$ cat src/rtl/seq_pkg.sv
`default_nettype none
// ============================================================================
// Module      : seq_pkg
// Description : Shared types and constants for the state sequencer. Holds the
//               playback FSM encoding, the width of a recorded state and a
//               helper for the width of one program entry.
// Revision    : 1.0 - initial release
// ============================================================================
package seq_pkg;

    // Playback controller states.
    typedef enum logic [1:0] {
        IDLE  = 2'd0,
        LOAD  = 2'd1,
        DWELL = 2'd2
    } seq_state_t;

    // Width of the board state forwarded through the mux.
    localparam int STATE_W = 3;

    // Default dwell width and the matching entry width.
    localparam int DWELL_W_DEFAULT = 4;
    localparam int ENTRY_W         = STATE_W + DWELL_W_DEFAULT;

    // One program entry is {state, dwell}.
    function automatic int entry_width(input int dwell_w);
        return STATE_W + dwell_w;
    endfunction

endpackage
`default_nettype wire

$ cat src/rtl/tick_gen.sv
`default_nettype none
// ============================================================================
// Module      : tick_gen
// Description : Dwell prescaler. Emits a one-cycle tick every TICK_DIV clock
//               cycles, counting from the cycle after clr is released.
// Ports       : clk     - system clock
//               reset_n - synchronous active-low reset
//               clr     - synchronous restart of the prescaler
//               tick    - one-cycle pulse every TICK_DIV cycles
// Revision    : 1.0 - initial release
// ============================================================================
module tick_gen #(
    parameter int TICK_DIV = 50_000_000
) (
    input  logic clk,
    input  logic reset_n,
    input  logic clr,
    output logic tick
);

    localparam int                c_cnt_w = (TICK_DIV > 1) ? $clog2(TICK_DIV) : 1;
    localparam logic [c_cnt_w-1:0] c_last = c_cnt_w'(TICK_DIV - 1);

    logic [c_cnt_w-1:0] r_cnt;

    always_ff @(posedge clk) begin
        if (!reset_n) begin
            r_cnt <= '0;
        end else if (clr || (r_cnt == c_last)) begin
            r_cnt <= '0;
        end else begin
            r_cnt <= r_cnt + 1'b1;
        end
    end

    // Masked during clr so a restart never coincides with a stale tick.
    assign tick = !clr && (r_cnt == c_last);

endmodule
`default_nettype wire

$ cat src/rtl/state_sequencer.sv
`default_nettype none
// ============================================================================
// Module      : state_sequencer
// Description : Record/playback controller for the board state-select mux.
//               In record mode (mode_play=0) each rising edge of record_btn
//               stores {manual_state, dwell_in} into the next program slot.
//               In playback mode the program is stepped through cyclically;
//               each entry is held on CurrentState_mem for dwell ticks and
//               sel_mem is raised while a valid entry is being presented.
// Ports       : clk, reset_n        - clock, synchronous active-low reset
//               mode_play           - 1 = playback, 0 = record/manual
//               record_btn          - debounced record button (level)
//               clear               - synchronous program erase
//               manual_state        - state value to record
//               dwell_in            - dwell ticks to record
//               CurrentState_mem    - registered playback state
//               sel_mem             - mux select, high during DWELL
//               step_index          - entry currently played
//               count               - number of recorded entries
//               full                - count == DEPTH
// Revision    : 1.0 - initial release
// ============================================================================
module state_sequencer
    import seq_pkg::*;
#(
    parameter int DEPTH    = 8,
    parameter int DWELL_W  = 4,
    parameter int TICK_DIV = 50_000_000
) (
    input  logic                       clk,
    input  logic                       reset_n,
    input  logic                       mode_play,
    input  logic                       record_btn,
    input  logic                       clear,
    input  logic [STATE_W-1:0]         manual_state,
    input  logic [DWELL_W-1:0]         dwell_in,
    output logic [STATE_W-1:0]         CurrentState_mem,
    output logic                       sel_mem,
    output logic [$clog2(DEPTH)-1:0]   step_index,
    output logic [$clog2(DEPTH):0]     count,
    output logic                       full
);

    localparam int                 c_aw       = $clog2(DEPTH);
    localparam int                 c_ew       = entry_width(DWELL_W);
    localparam logic [c_aw:0]      c_full_cnt = (c_aw + 1)'(DEPTH);
    localparam logic [DWELL_W-1:0] c_dwell_1  = DWELL_W'(1);

    // ------------------------------------------------------------------------
    // Storage and state
    // ------------------------------------------------------------------------
    seq_state_t          r_state;
    seq_state_t          w_next_state;

    logic [c_ew-1:0]     r_mem [DEPTH];
    logic                r_btn_q;
    logic [c_aw:0]       r_count;
    logic [c_aw-1:0]     r_step;
    logic [STATE_W-1:0]  r_cur_state;
    logic [DWELL_W-1:0]  r_dwell_cnt;

    // ------------------------------------------------------------------------
    // Control strobes from the FSM
    // ------------------------------------------------------------------------
    logic                w_btn_rise;
    logic                w_full;
    logic                w_last_entry;
    logic                w_tick;
    logic                w_presc_clr;
    logic                w_do_record;
    logic                w_do_load;
    logic                w_do_advance;
    logic                w_dwell_dec;
    logic                w_step_clr;
    logic [c_ew-1:0]     w_rd_entry;
    logic [DWELL_W-1:0]  w_rd_dwell;

    assign w_btn_rise   = record_btn && !r_btn_q;
    assign w_full       = (r_count == c_full_cnt);
    assign w_last_entry = ({1'b0, r_step} == (r_count - 1'b1));
    assign w_rd_entry   = r_mem[r_step];
    assign w_rd_dwell   = w_rd_entry[DWELL_W-1:0];

    // ------------------------------------------------------------------------
    // Dwell prescaler; held in restart everywhere except DWELL so that every
    // entry gets a full dwell period measured from its first DWELL cycle.
    // ------------------------------------------------------------------------
    tick_gen #(
        .TICK_DIV (TICK_DIV)
    ) u_tick_gen (
        .clk     (clk),
        .reset_n (reset_n),
        .clr     (w_presc_clr),
        .tick    (w_tick)
    );

    // ------------------------------------------------------------------------
    // FSM state register
    // ------------------------------------------------------------------------
    always_ff @(posedge clk) begin
        if (!reset_n) begin
            r_state <= IDLE;
        end else begin
            r_state <= w_next_state;
        end
    end

    // ------------------------------------------------------------------------
    // FSM next state and strobes. clear outranks a playback exit, which in
    // turn outranks recording.
    // ------------------------------------------------------------------------
    always_comb begin
        w_next_state = r_state;
        w_presc_clr  = 1'b1;
        w_do_record  = 1'b0;
        w_do_load    = 1'b0;
        w_do_advance = 1'b0;
        w_dwell_dec  = 1'b0;
        w_step_clr   = 1'b0;

        if (clear) begin
            w_next_state = IDLE;
            w_step_clr   = 1'b1;
        end else begin
            case (r_state)
                IDLE: begin
                    if (w_btn_rise && !w_full) begin
                        w_do_record = 1'b1;
                    end
                    if (mode_play && (r_count != '0)) begin
                        w_next_state = LOAD;
                    end
                end
                LOAD: begin
                    if (!mode_play) begin
                        w_next_state = IDLE;
                        w_step_clr   = 1'b1;
                    end else begin
                        w_do_load    = 1'b1;
                        w_next_state = DWELL;
                    end
                end
                DWELL: begin
                    w_presc_clr = 1'b0;
                    if (!mode_play) begin
                        w_next_state = IDLE;
                        w_step_clr   = 1'b1;
                    end else if (w_tick) begin
                        if (r_dwell_cnt == c_dwell_1) begin
                            w_do_advance = 1'b1;
                            w_next_state = LOAD;
                        end else begin
                            w_dwell_dec = 1'b1;
                        end
                    end
                end
                default: begin
                    w_next_state = IDLE;
                    w_step_clr   = 1'b1;
                end
            endcase
        end
    end

    // ------------------------------------------------------------------------
    // Program memory: write-only from the record path, read via r_step.
    // Not reset; count alone defines which entries are valid.
    // ------------------------------------------------------------------------
    always_ff @(posedge clk) begin
        if (w_do_record) begin
            r_mem[r_count[c_aw-1:0]] <= {manual_state, dwell_in};
        end
    end

    // ------------------------------------------------------------------------
    // Datapath registers
    // ------------------------------------------------------------------------
    always_ff @(posedge clk) begin
        if (!reset_n) begin
            r_btn_q     <= 1'b0;
            r_count     <= '0;
            r_step      <= '0;
            r_cur_state <= '0;
            r_dwell_cnt <= '0;
        end else begin
            // The edge detector runs in every state, so a press made during
            // playback is consumed there and never replayed later.
            r_btn_q <= record_btn;

            if (clear) begin
                r_count <= '0;
            end else if (w_do_record) begin
                r_count <= r_count + 1'b1;
            end

            if (w_step_clr) begin
                r_step <= '0;
            end else if (w_do_advance) begin
                r_step <= w_last_entry ? '0 : r_step + 1'b1;
            end

            if (w_do_load) begin
                r_cur_state <= w_rd_entry[c_ew-1 -: STATE_W];
                // A zero dwell would never expire; treat it as one tick.
                r_dwell_cnt <= (w_rd_dwell == '0) ? c_dwell_1 : w_rd_dwell;
            end else if (w_dwell_dec) begin
                r_dwell_cnt <= r_dwell_cnt - 1'b1;
            end
        end
    end

    // ------------------------------------------------------------------------
    // Outputs
    // ------------------------------------------------------------------------
    assign CurrentState_mem = r_cur_state;
    assign sel_mem          = (r_state == DWELL);
    assign step_index       = r_step;
    assign count            = r_count;
    assign full             = w_full;

endmodule
`default_nettype wire

$ cat config.mk
export PLATFORM = asap7
export DESIGN_NAME = state_sequencer
export DESIGN_NICKNAME = d
export VERILOG_FILES = /design/src/rtl/seq_pkg.sv /design/src/rtl/tick_gen.sv /design/src/rtl/state_sequencer.sv
export SDC_FILE = /design/constraint.sdc
export NUM_CORES = 1
export LEC_CHECK = 0
export ABC_AREA = 1
export BUFFER_PORTS_ARGS = -buffer_cell BUFx4_ASAP7_75t_R
export CAP_MARGIN = 20
export CORE_MARGIN = 3
export CORE_UTILIZATION = 60
export CORNER = BC
export CTS_BUF_LIST = BUFx4_ASAP7_75t_R BUFx8_ASAP7_75t_R BUFx16f_ASAP7_75t_R
export DETAILED_ROUTE_END_ITERATION = 12
export PLACE_DENSITY_LB_ADDON = 0.2
export SYNTH_ARGS = -nofsm -noshare
export SYNTH_HDL_FRONTEND = slang
export SYNTH_HIERARCHICAL = 1
export SYNTH_MINIMUM_KEEP_SIZE = 0
export SYNTH_SLANG_ARGS = --single-unit
$ cat constraint.sdc
# times in ps, capacitances in fF
create_clock -name clk -period 285 [get_ports clk]
set_input_delay 42.75 -clock clk [delete_from_list [all_inputs] [get_ports clk]]
set_output_delay 42.75 -clock clk [all_outputs]
set_load 1 [all_outputs]
# Word level (Yosys, flattened, before mapping)
# Memory sizes are Yosys's and may differ from the RTL's. A register that Yosys moved wholly into a read port is not among the register bits.
# Index checks and enable logic that the tools add are counted.
[op_classes]
muxes = 35
eq_ne = 9
n_addsub = 5
n_bitwise = 1
n_reduce_logical = 17
[ops]
columns = ["operator", "n"]
rows = [
  ["adder 26 x 1 -> 26 bit, second input constant", 1],
  ["== test 26 bit, second input constant", 1],
  ["two-way mux 1 bit", 22],
  ["two-way mux 4 bit", 3],
  ["two-way mux 2 bit", 5],
  ["two-way mux 3 bit", 3],
  ["OR reduction 2 bit", 4],
  ["subtractor 4 x 1 -> 4 bit, second input constant", 2],
  ["!= test 3 x 2 -> 1 bit, second input constant", 2],
  ["case mux 2 bit (3 select lines)", 1],
  ["adder 4 x 1 -> 4 bit, second input constant", 1],
  ["== test 3 x 4 -> 1 bit", 1],
  ["== test 4 x 1 -> 1 bit, second input constant", 1],
  ["== test 4 bit, second input constant", 1],
  ["logical AND 1 bit", 4],
  ["logical NOT 4 bit", 1],
  ["nonzero test 4 bit", 1],
  ["adder 3 x 1 -> 3 bit, second input constant", 1],
  ["logical NOT 1 bit", 3],
  ["AND reduction 3 bit", 1],
  ["== test 2 x 1 -> 1 bit, second input constant", 1],
  ["== test 2 bit, second input constant", 1],
  ["logical NOT 2 bit", 1],
  ["!= test 2 bit, second input constant", 1],
  ["4 further kinds", 4],
]
[totals]
n_memories = 1
regBits = 43
output_inout_bits = 12
ram_bits = 56
[memory_table]
columns = ["memory", "depth", "word_bits", "read_ports", "rd_ports_with_merged_regs", "write_ports", "line", "rtl"]
rows = [
  ["r_mem", 8, 7, 1, 1, 1, "state_sequencer.sv:55", "logic [c_ew-1:0] r_mem [DEPTH];"],
]

# Depth between registers and ports, before layout
# Gate-level depths: netlist (run 1).
[depth]
ltp_word = 11
mapped_depth = 13
depth_no_buf = 13

# Modules after synthesis
# The synthesis (run 1) kept the hierarchy.
[modules_own_cells]
columns = ["module", "area_each_um2", "cells_each", "instances"]
rows = [
  ["state_sequencer", 56.133, 446, 1],
  ["tick_gen", 24.596, 196, 1],
]

# Worst setup path after synthesis (run 1)
# No wires, ideal clock.
[synth_timing]
path_kind = "flip-flop to flip-flop"
start = "register u_tick_gen.r_cnt[14]"
end = "register r_dwell_cnt[2]"
path_slack_ps = 56.3
required_time_ps = 271.0
path_stages_with_launch = 13
t_arrival_ps = 214.6
setup_time_ps = 14.0
path_cell_list = "DFFHQNx1 NOR2x1 NAND2x1 INVx1 NAND3x1 NOR3x1 NAND2x1 NOR2x1 NAND2x1 NAND2x1 INVx1 NAND2x1 AOI21x1"
[synth_between]
elab_chain_len = 7
[synth_rtl]
columns = ["element", "line", "rtl"]
rows = [
  ["from (decl)", "tick_gen.sv:24", "logic [c_cnt_w-1:0] r_cnt;"],
  ["from (signal assigned)", "tick_gen.sv:32", "r_cnt <= r_cnt + 1'b1;"],
  ["== test 26 bit", "tick_gen.sv:37", "assign tick = !clr && (r_cnt == c_last);"],
  ["logical AND 1 bit", "tick_gen.sv:37", ""],
  ["net w_tick", "state_sequencer.sv:68", "logic w_tick;"],
  ["two-way mux 1 bit", "state_sequencer.sv:148", "end else if (w_tick) begin"],
  ["two-way mux 1 bit", "state_sequencer.sv:145", "if (!mode_play) begin"],
  ["two-way mux 1 bit", "state_sequencer.sv:125", "case (r_state)"],
  ["two-way mux 1 bit", "state_sequencer.sv:121", "if (clear) begin"],
  ["nonzero test 2 bit (no line)", "n/a", ""],
  ["to (signal assigned)", "state_sequencer.sv:205", "r_dwell_cnt <= (w_rd_dwell == '0) ? c_dwell_1 : w_rd_dwell;"],
  ["to (signal assigned)", "state_sequencer.sv:207", "r_dwell_cnt <= r_dwell_cnt - 1'b1;"],
  ["to (decl)", "state_sequencer.sv:60", "logic [DWELL_W-1:0] r_dwell_cnt;"],
]
# The timed path passes the listed nets, and every way through them passes these cells.
# A chain may end at the register's enable or synchronous reset.

# Final worst setup path (run 1)
# Same ends and word-level chain as after synthesis.

==> summary by stage, run 1 <==
Status
The run finished with clean final reports.

Power and ir drop
In this run the power spent charging and discharging nets is ~0.00027 W. Cell internal power was estimated by the tool at about 0.00080 W. The switching part of the total is about a quarter. The overall power after layout is approximately 0.0011 W.

The power per standard cell area is around 12000 mW/mm^2. The combinational group share of total power is approximately a tenth. In this run, flip-flops and latches consume a little under three fifths of the power.

Per report_power, the clock group accounts for 32.7% of the total. The leakage power summed over all cells is roughly 53 nW. The worst supply voltage drop on vdd is between 4 and 5 mV.

Place
Detailed placement ended at an HPWL of ~1000 um. Port buffering added 23 buffers. The last weighted congestion value of the routability-driven placer is about 0.55. The pre-CTS setup slack is 43.7 ps. After detailed placement, the design holds a cell count of between 700 and 800.

The post-detailed-placement cell area is about 84 um^2.

Floorplanning
The floorplan step defined a die boundary enclosing between 300 and 400 um^2. The y dimension of the die is around 18 um. The horizontal die dimension is 17.6 um. The effective utilization at floorplan is between 60% and 70%. 24 I/O pins were placed.

The core region area is approximately 130 um^2. In this run the core area contains 42 standard-cell rows.

Yosys
The fraction of the yosys area taken by sequential cells is a little under two fifths. The cell area that synthesis handed to floorplanning was 80.7 um^2. The fraction of synthesized cell area taken by the top area cell type is between 30% and 40%.

Of all cell types, the one taking the most synthesized area is DFFHQNx1_ASAP7_75t_R. The synthesized netlist contains 31 unique library cells. Yosys printed 33 warnings.

By area the synthesized netlist is led by DFFHQNx1_ASAP7_75t_R, NOR2x1_ASAP7_75t_R, NAND2x1_ASAP7_75t_R. Counting every net in the synthesized netlist gives between 600 and 700. Averaged over all synthesized cells, the footprint is roughly 0.13 um^2. After synthesis the netlist holds a flip-flop and latch count of about 100.

Synthesis handed over a netlist of roughly 640 instances.

Flow run
The max-cap violation count is 0.

GRT
The first global-routing pass estimated roughly 2200 um of wire. The global-route track usage on M3 is between 10% and 20%. The global-route usage over all layers is under 10%. Entering global routing, the biggest net connects 29 pins. In the global route stage, M4 resource usage came out at roughly 2.2%.

The busiest layer in global routing is M2. The total overflow reported by the global router is 0. The number of global-route vias before repair is 4635.

Global routing consumed, on the M2 layer, roughly 13% of the routing resources.

Timing
The routed design could run at a clock period as short as roughly 250 ps. The relative max-transition margin is ~61%. The maximum clock rate is ~4000 MHz. Setup repair after global routing left no endpoint under its margin. Across the routed clock network, the largest skew measured is 4.50 ps. The worst path meets setup with roughly 35 ps of slack. For the final routed database, the setup TNS stands at 0 ps.

The count of pins over their slew limit is 0. The number of setup violations in the final report is 0. The actual transition at the worst max-transition pin is 126 ps. The final hold violation count is 0. Dividing the final minimum period by the clock period gives 87.6%.

Clock tree
Gates resized during post-CTS repair numbered 0. The count of hold buffers inserted by post-cts repair is 0. The clock buffer count from CTS is 9.

The number of buffers inserted by post-CTS setup repair is 0. Clock tree synthesis found a total of between 100 and 150 sinks. The clock tree buffer depth is 2. The clock insertion delay at the later pin of the skew report is approximately 51 ps. In this run the clock root is driven by a BUFx4_ASAP7_75t_R. The clock-pin slew of the registers on the worst-case setup and hold paths is between 20 and 25 ps. The H-tree generated during clock tree synthesis spans 3 levels. TritonCTS built the clock tree.

Setup path
The required time of the critical path is 323 ps. The highest fanout seen on the critical path is 4. STA classifies the critical path endpoint as a flip-flop. STA classifies the critical path startpoint as a flip-flop. The critical path is of the reg2reg type.

For the worst setup path, the data arrival time is 287 ps.

Drt
After detailed routing, the average wire length per cell comes to approximately 1.8 um. Dividing the detail-routed via count by the number of cells gives around 6.5. The number of routed nets with antenna violations is 0. The iteration-0 DRC count of the detailed router is around 110. The number of remaining DRC errors is 0. The routed layout has ~5k vias. The number of iterations in the first detailed-routing pass is 2. The routed design has about 1300 um of wire.

Cells and area
The finished cells cover 86.0 um^2. From synthesis to final layout, the design area changed by 6.56%. The post-route netlist has 23.0% of its cells at a drive strength greater than 1. The net count of the finished layout is between 600 and 700.

The most common cell after layout, fill and taps aside is NOR2x1_ASAP7_75t_R. The final cell count without fillers is 748. In the layout the commonest cells are NOR2x1_ASAP7_75t_R, DFFHQNx1_ASAP7_75t_R, NAND2x1_ASAP7_75t_R. The antenna diode count is 0.

Worst hold path
The path class of the lowest-slack min-delay path is in2reg.
-- power by group through the flow --
| stage | sequential [W] | clock, W | combinational, W |
|---|---|---|---|
| after floorplan | 0.000631 | 0 | 0.0000933 |
| after global placement | 0.000633 | 0 | 0.000107 |
| after detailed placement | 0.000633 | 0 | 0.000109 |
| after CTS | 0.000611 | 0.000353 | 0.000109 |
| after global routing | 0.000613 | 0.000371 | 0.000114 |
| final | 0.000611 | 0.000351 | 0.000109 |
-- sequential cells by signal, summed over array words and instances (netlist names), named ones only --
name / cells
r_mem: 56
u_tick_gen/r_cnt: 26
count: 4
r_dwell_cnt: 4
CurrentState_mem: 3
step_index: 3
r_state: 2
r_btn_q: 1
-- worst max-delay path, cell delays in order (launching register included) --
cell and delay [ps]:
DFFHQNx1_ASAP7_75t_R 51, NOR2x1_ASAP7_75t_R 22, NAND2x1_ASAP7_75t_R 17, INVx1_ASAP7_75t_R 10, NAND3x1_ASAP7_75t_R 15, NOR3x1_ASAP7_75t_R 18
NAND2x1_ASAP7_75t_R 14, NOR2x1_ASAP7_75t_R 17, NAND2x1_ASAP7_75t_R 25, NAND2x1_ASAP7_75t_R 17, INVx1_ASAP7_75t_R 11, NAND2x1_ASAP7_75t_R 8
AOI21x1_ASAP7_75t_R 8
-- synthesized netlist by cell type --
| cell | instances |
|---|---|
| OA211x2_ASAP7_75t_R | 1 |
| AO21x1_ASAP7_75t_R | 62 |
| NAND3x1_ASAP7_75t_R | 3 |
| NAND2x2_ASAP7_75t_R | 6 |
| AND2x4_ASAP7_75t_R | 1 |
| NOR3x1_ASAP7_75t_R | 1 |
| NOR2x2_ASAP7_75t_R | 15 |
| INVx1_ASAP7_75t_R | 64 |
| BUFx2_ASAP7_75t_R | 9 |
| AND2x2_ASAP7_75t_R | 19 |
| AND3x1_ASAP7_75t_R | 6 |
| OR4x1_ASAP7_75t_R | 1 |
| OR2x2_ASAP7_75t_R | 5 |
| NAND2x1_ASAP7_75t_R | 89 |
| XNOR2x2_ASAP7_75t_R | 9 |
| OAI21x1_ASAP7_75t_R | 29 |
| OA21x2_ASAP7_75t_R | 29 |
| NOR2x1_ASAP7_75t_R | 114 |
| AOI21x1_ASAP7_75t_R | 33 |
| BUFx3_ASAP7_75t_R | 8 |
| INVx4_ASAP7_75t_R | 2 |
| AND3x4_ASAP7_75t_R | 2 |
| BUFx12f_ASAP7_75t_R | 3 |
| OAI22x1_ASAP7_75t_R | 1 |
| INVx2_ASAP7_75t_R | 5 |
| BUFx6f_ASAP7_75t_R | 2 |
| DFFHQNx1_ASAP7_75t_R | 102 |
| AND4x1_ASAP7_75t_R | 2 |
| AO221x1_ASAP7_75t_R | 3 |
| XOR2x2_ASAP7_75t_R | 15 |
| AOI211x1_ASAP7_75t_R | 1 |
-- layer usage --
metal / vias up / part of all wire (%) / wire length [um]
M1: 2056 / - / -
M2: 2580 / 42 / 553
M3: 213 / 46 / 599
M4: 18 / 11 / 139
M5: 0 / 1.7 / 23
M6: 0 / 0 / 0
M7: - / 0 / 0
-- final cells by class --
class	instances	area, um^2
Inverter	71	3.27
Multi-Input combinational cell	447	45.3
Tap cell	84	2.45
Fill cell	702	45.0
Clock inverter	4	0.773
Sequential cell	102	29.7
Clock buffer	12	1.66
Timing Repair Buffer	28	2.84
-- stage by stage --
| step | util (%) | hold WS (ps) |
|---|---|---|
| floorplan | - | 41.5 |
| global placement | 63.8 | 44.5 |
| detailed placement | 63.8 | 44.5 |
| CTS | 65.6 | 8.53 |
| global route | 65.6 | 7.59 |
| finish | 65.6 | 10.0 |
-- path summary, 6_finish.rpt --
check	slack, ps	depth (start not counted)	endpoint	start
worst max register to register	35	12	r_dwell_cnt[2]	u_tick_gen/r_cnt[14]
worst min register to register	45	2	r_mem[5][0]	r_mem[5][0]
worst max-delay path	35	12	r_dwell_cnt[2]	u_tick_gen/r_cnt[14]
worst min-delay path	10	2	r_btn_q	record_btn
-- cells by family (layout without fill, tap and decap cells) --
kind of cell / Yosys count / in the layout / synth area share, %
buffers and inverters: 93 / 115 / 7.06
AND/OR/NAND/NOR: 264 / 264 / 30.9
XOR/XNOR: 24 / 24 / 4.77
AO/OA/AOI/OAI: 159 / 159 / 20.4
flip-flops: 102 / 102 / 36.8
No activity file was read; power rests on OpenSTA's default activity.
==> inputs of run 2 (changes only) <==
--- a/config.mk
+++ b/config.mk
@@ -5,8 +5,7 @@
 export SDC_FILE = /design/constraint.sdc
 export NUM_CORES = 1
 export LEC_CHECK = 0
-export ABC_AREA = 1
-export BUFFER_PORTS_ARGS = -buffer_cell BUFx4_ASAP7_75t_R
+export BUFFER_PORTS_ARGS = -buffer_cell BUFx2_ASAP7_75t_R
 export CAP_MARGIN = 20
 export CORE_MARGIN = 3
 export CORE_UTILIZATION = 60
@@ -14,6 +13,7 @@
 export CTS_BUF_LIST = BUFx4_ASAP7_75t_R BUFx8_ASAP7_75t_R BUFx16f_ASAP7_75t_R
 export DETAILED_ROUTE_END_ITERATION = 12
 export PLACE_DENSITY_LB_ADDON = 0.2
+export SLEW_MARGIN = 25
 export SYNTH_ARGS = -nofsm -noshare
 export SYNTH_HDL_FRONTEND = slang
 export SYNTH_HIERARCHICAL = 1
==> summary by stage, run 2 <==
Yosys
Synthesis produced 536 cells. The cell area that synthesis handed to floorplanning was 69.8 um^2. Of all flip-flops after synthesis, the portion carrying an async set or reset was 0%. The most repeated cell in the gate-level netlist after synthesis is DFFHQNx1_ASAP7_75t_R. Ranked by instance count, the synthesized netlist is headed by DFFHQNx1_ASAP7_75t_R, NAND2x1_ASAP7_75t_R, AO21x1_ASAP7_75t_R. The Yosys warning count is 33. The fraction of synthesized cell area taken by the top area cell type is a little over two fifths. The count of cell types in the netlist is 37. The number of nets handed over by synthesis was 548. The largest area contributor in the synthesized netlist is DFFHQNx1_ASAP7_75t_R. The dominant synthesized flop cell is DFFHQNx1_ASAP7_75t_R. The post-synthesis sequential element count is between 100 and 150. For this run, the register share of the synthesized area comes to a little over two fifths.

Ranked by total cell area, the synthesized netlist is headed by DFFHQNx1_ASAP7_75t_R, NAND2x1_ASAP7_75t_R, AO21x1_ASAP7_75t_R. The mean instance size in the synthesized netlist is 0.130 um^2.

Clock tree
The clock insertion delay at the later pin of the skew report is around 51 ps. After clock tree synthesis, the clock-pin slew on the worst setup and hold paths is about 24 ps. CTS built an H-tree with a depth of 3. The clock buffer count from CTS is 9. The clock sink count is about 100. Counting along the longest clock path gives a buffer depth of 2. The number of gates resized after CTS was 0.

CTS placed an instance of BUFx4_ASAP7_75t_R at the clock tree root. The number of buffers inserted by post-CTS setup repair is 0. The TritonCTS clock tree is done.

The count of hold buffers inserted by post-cts repair is 0.

Timing
In this run the tightest slew margin relative to its limit is 66.8%. Setup violations remaining at the end of the flow were counted as 0. Timing would allow up to 3640 MHz. The final hold violation count is 0. The final critical path takes up between 90% and 100% of the cycle. On the final layout, the worst clock skew is around 4.2 ps. The count of pins over their slew limit was 0. After routing, the total negative slack on setup checks comes to 0 ps.

The actual transition at the worst max-transition pin is about 110 ps. Setup repair after global routing left no endpoint under its margin. The routed design could run at a clock period as short as 274 ps.

Setup path
The top cell family by delay on the critical path is simple AND/OR/NAND/NOR gates. The worst setup path is launched from a flip-flop. The most numerous cell type found on the critical path is AND2x2_ASAP7_75t_R. The endpoint type of the worst setup path is a flip-flop. The library cell contributing the largest single delay on the critical path is DFFHQNx1_ASAP7_75t_R. The critical path is of the reg2reg type.

Data on the critical path arrives at its endpoint at around 310 ps. The number of buffers and inverters on the critical path is 0. The required time of the critical path is between 300 and 400 ps.

Of all nets on the critical path, the largest fanout is 6. The critical path goes through OR5x1, NOR3x1, AND4x2, AND2x2, AND5x2, AND3x1, AND2x2, XOR2x2, AOI211x1. The stage delay of the slowest cell on the critical path is between 50 and 60 ps.

Floorplanning
Measured along the y axis, the die boundary spans between 15 and 20 um. The effective utilization at floorplan is 61.7%. The die covers roughly 280 um^2. The core region area is 113 um^2. The I/O pin total is 24. In this run the horizontal extent of the chip is around 17 um.

The placement row count is 39.

Place
The congestion estimate from routability-driven global placement came to 0.544. The count of input and output buffers is 23. After legalization and detailed placement, the total HPWL measured a little under 900 um.

GRT
Entering global routing, the biggest net connects 30 pins. The total overflow left after global routing is 0. The global-route usage over all layers is 5.47%.

Global routing used about 13% of the available M2 tracks. The busiest layer in global routing is M2. The number of global-route vias before repair is roughly 4.3k.

The first global-routing pass estimated approximately 2000 um of wire. The M4 demand-to-capacity share in global routing is 2.25%. The global-route track usage on M3 is 10.5%.

Power and ir drop
The overall power after layout is 0.000984 W. The leakage power summed over all cells is 49.2 nW. In this run the power density over the cells is ~13000 mW/mm^2. Across the VDD grid, the largest voltage drop is 8.79 mV.

Drt
The routed design has between 1000 and 1500 um of wire. The iteration-0 DRC count of the detailed router is approximately 120. Dividing the detail-routed wire length by the instance count gives 1.96 um. For this block, the via count after detailed routing is approximately 4.6k. The number of routed nets with antenna violations is 0. For this run, the detailed router's first-pass iteration total came to 5. The number of remaining DRC errors is 0.

The number of vias per cell is 7.15.

Cells and area
The layout has 633 filler cells. The number of nets at the end of the flow is 570. From synthesis to final layout, the design area changed by 7.75%. In the layout the commonest cells are DFFHQNx1_ASAP7_75t_R, NAND2x1_ASAP7_75t_R, AO21x1_ASAP7_75t_R.

The flip-flop count of the largest register, all copies and words added is 56. Leaving out fill and tap cells, the most frequent cell in the layout is DFFHQNx1_ASAP7_75t_R. The repair_antennas step left the layout with diodes totalling 0. The fraction of layout instances using a drive strength above 1 is 29.7%.

Status
The flow ran to the end, and the final reports show no timing, DRC or antenna violations.

Flow run
The tool flagged a number of max-cap violations equal to 0.

Worst hold path
The path class of the lowest-slack min-delay path is in2reg.
## run 2: cells by family after synthesis
kind of cell / count (synthesis) / share of synthesized area (%)
AOI/OAI and AO/OA: 128 / 19.2
xor gates and xnor gates: 7 / 1.61
adders and majority gates: 1 / 0.188
buffers and inverters: 71 / 6.33
DFF: 102 / 42.6
and+or+nand+nor: 227 / 30.0
## run 2: path summary, 6_finish.rpt
check              endpoint  slack (ps)                 from  depth (start not counted)
min                 r_btn_q           8           record_btn                          2
max reg2reg  r_dwell_cnt[3]          11  u_tick_gen/r_cnt[6]                          9
max          r_dwell_cnt[3]          11  u_tick_gen/r_cnt[6]                          9
min reg2reg     r_mem[2][6]          46          r_mem[2][6]                          2
## run 2: metal layers
| metal | wire, um | part of all wire [%] |
|---|---|---|
| M2 | 533 | 42 |
| M7 | 0 | 0 |
| M5 | 23 | 1.8 |
| M4 | 98 | 7.8 |
| M6 | 0 | 0 |
| M3 | 603 | 48 |
## run 2: area by class of cell
class | count | area, um^2 | share of cell area, %
Inverter | 45 | 2.04 | 2.71
Clock buffer | 10 | 1.24 | 1.65
Sequential cell | 102 | 29.7 | 39.6
Multi-Input combinational cell | 363 | 35.8 | 47.6
Tap cell | 78 | 2.27 | 3.02
Timing Repair Buffer | 37 | 2.90 | 3.86
Clock inverter | 6 | 1.20 | 1.59
## run 2: power breakdown
part	leakage, nW	switching (W)	internal, W
sequential	14.9	0.0000145	0.000566
combinational	32.9	0.0000335	0.0000466
clock	1.46	0.000200	0.000124
## run 2: stage by stage
step / instance area (um^2) / instances / worst slack [ps] / hold WS (ps) / util [%]
global route: 75.2 / 641 / 3.71 / 3.53 / 66.5
floorplan: 70.0 / 536 / 6.14 / 42.2 / -
global placement: 72.8 / 625 / 11.8 / 44.6 / 64.3
detailed placement: 72.8 / 625 / 8.92 / 45.2 / 64.3
finish: 75.2 / 641 / 10.6 / 7.59 / 66.5
CTS: 75.2 / 641 / 11.0 / 4.42 / 66.5
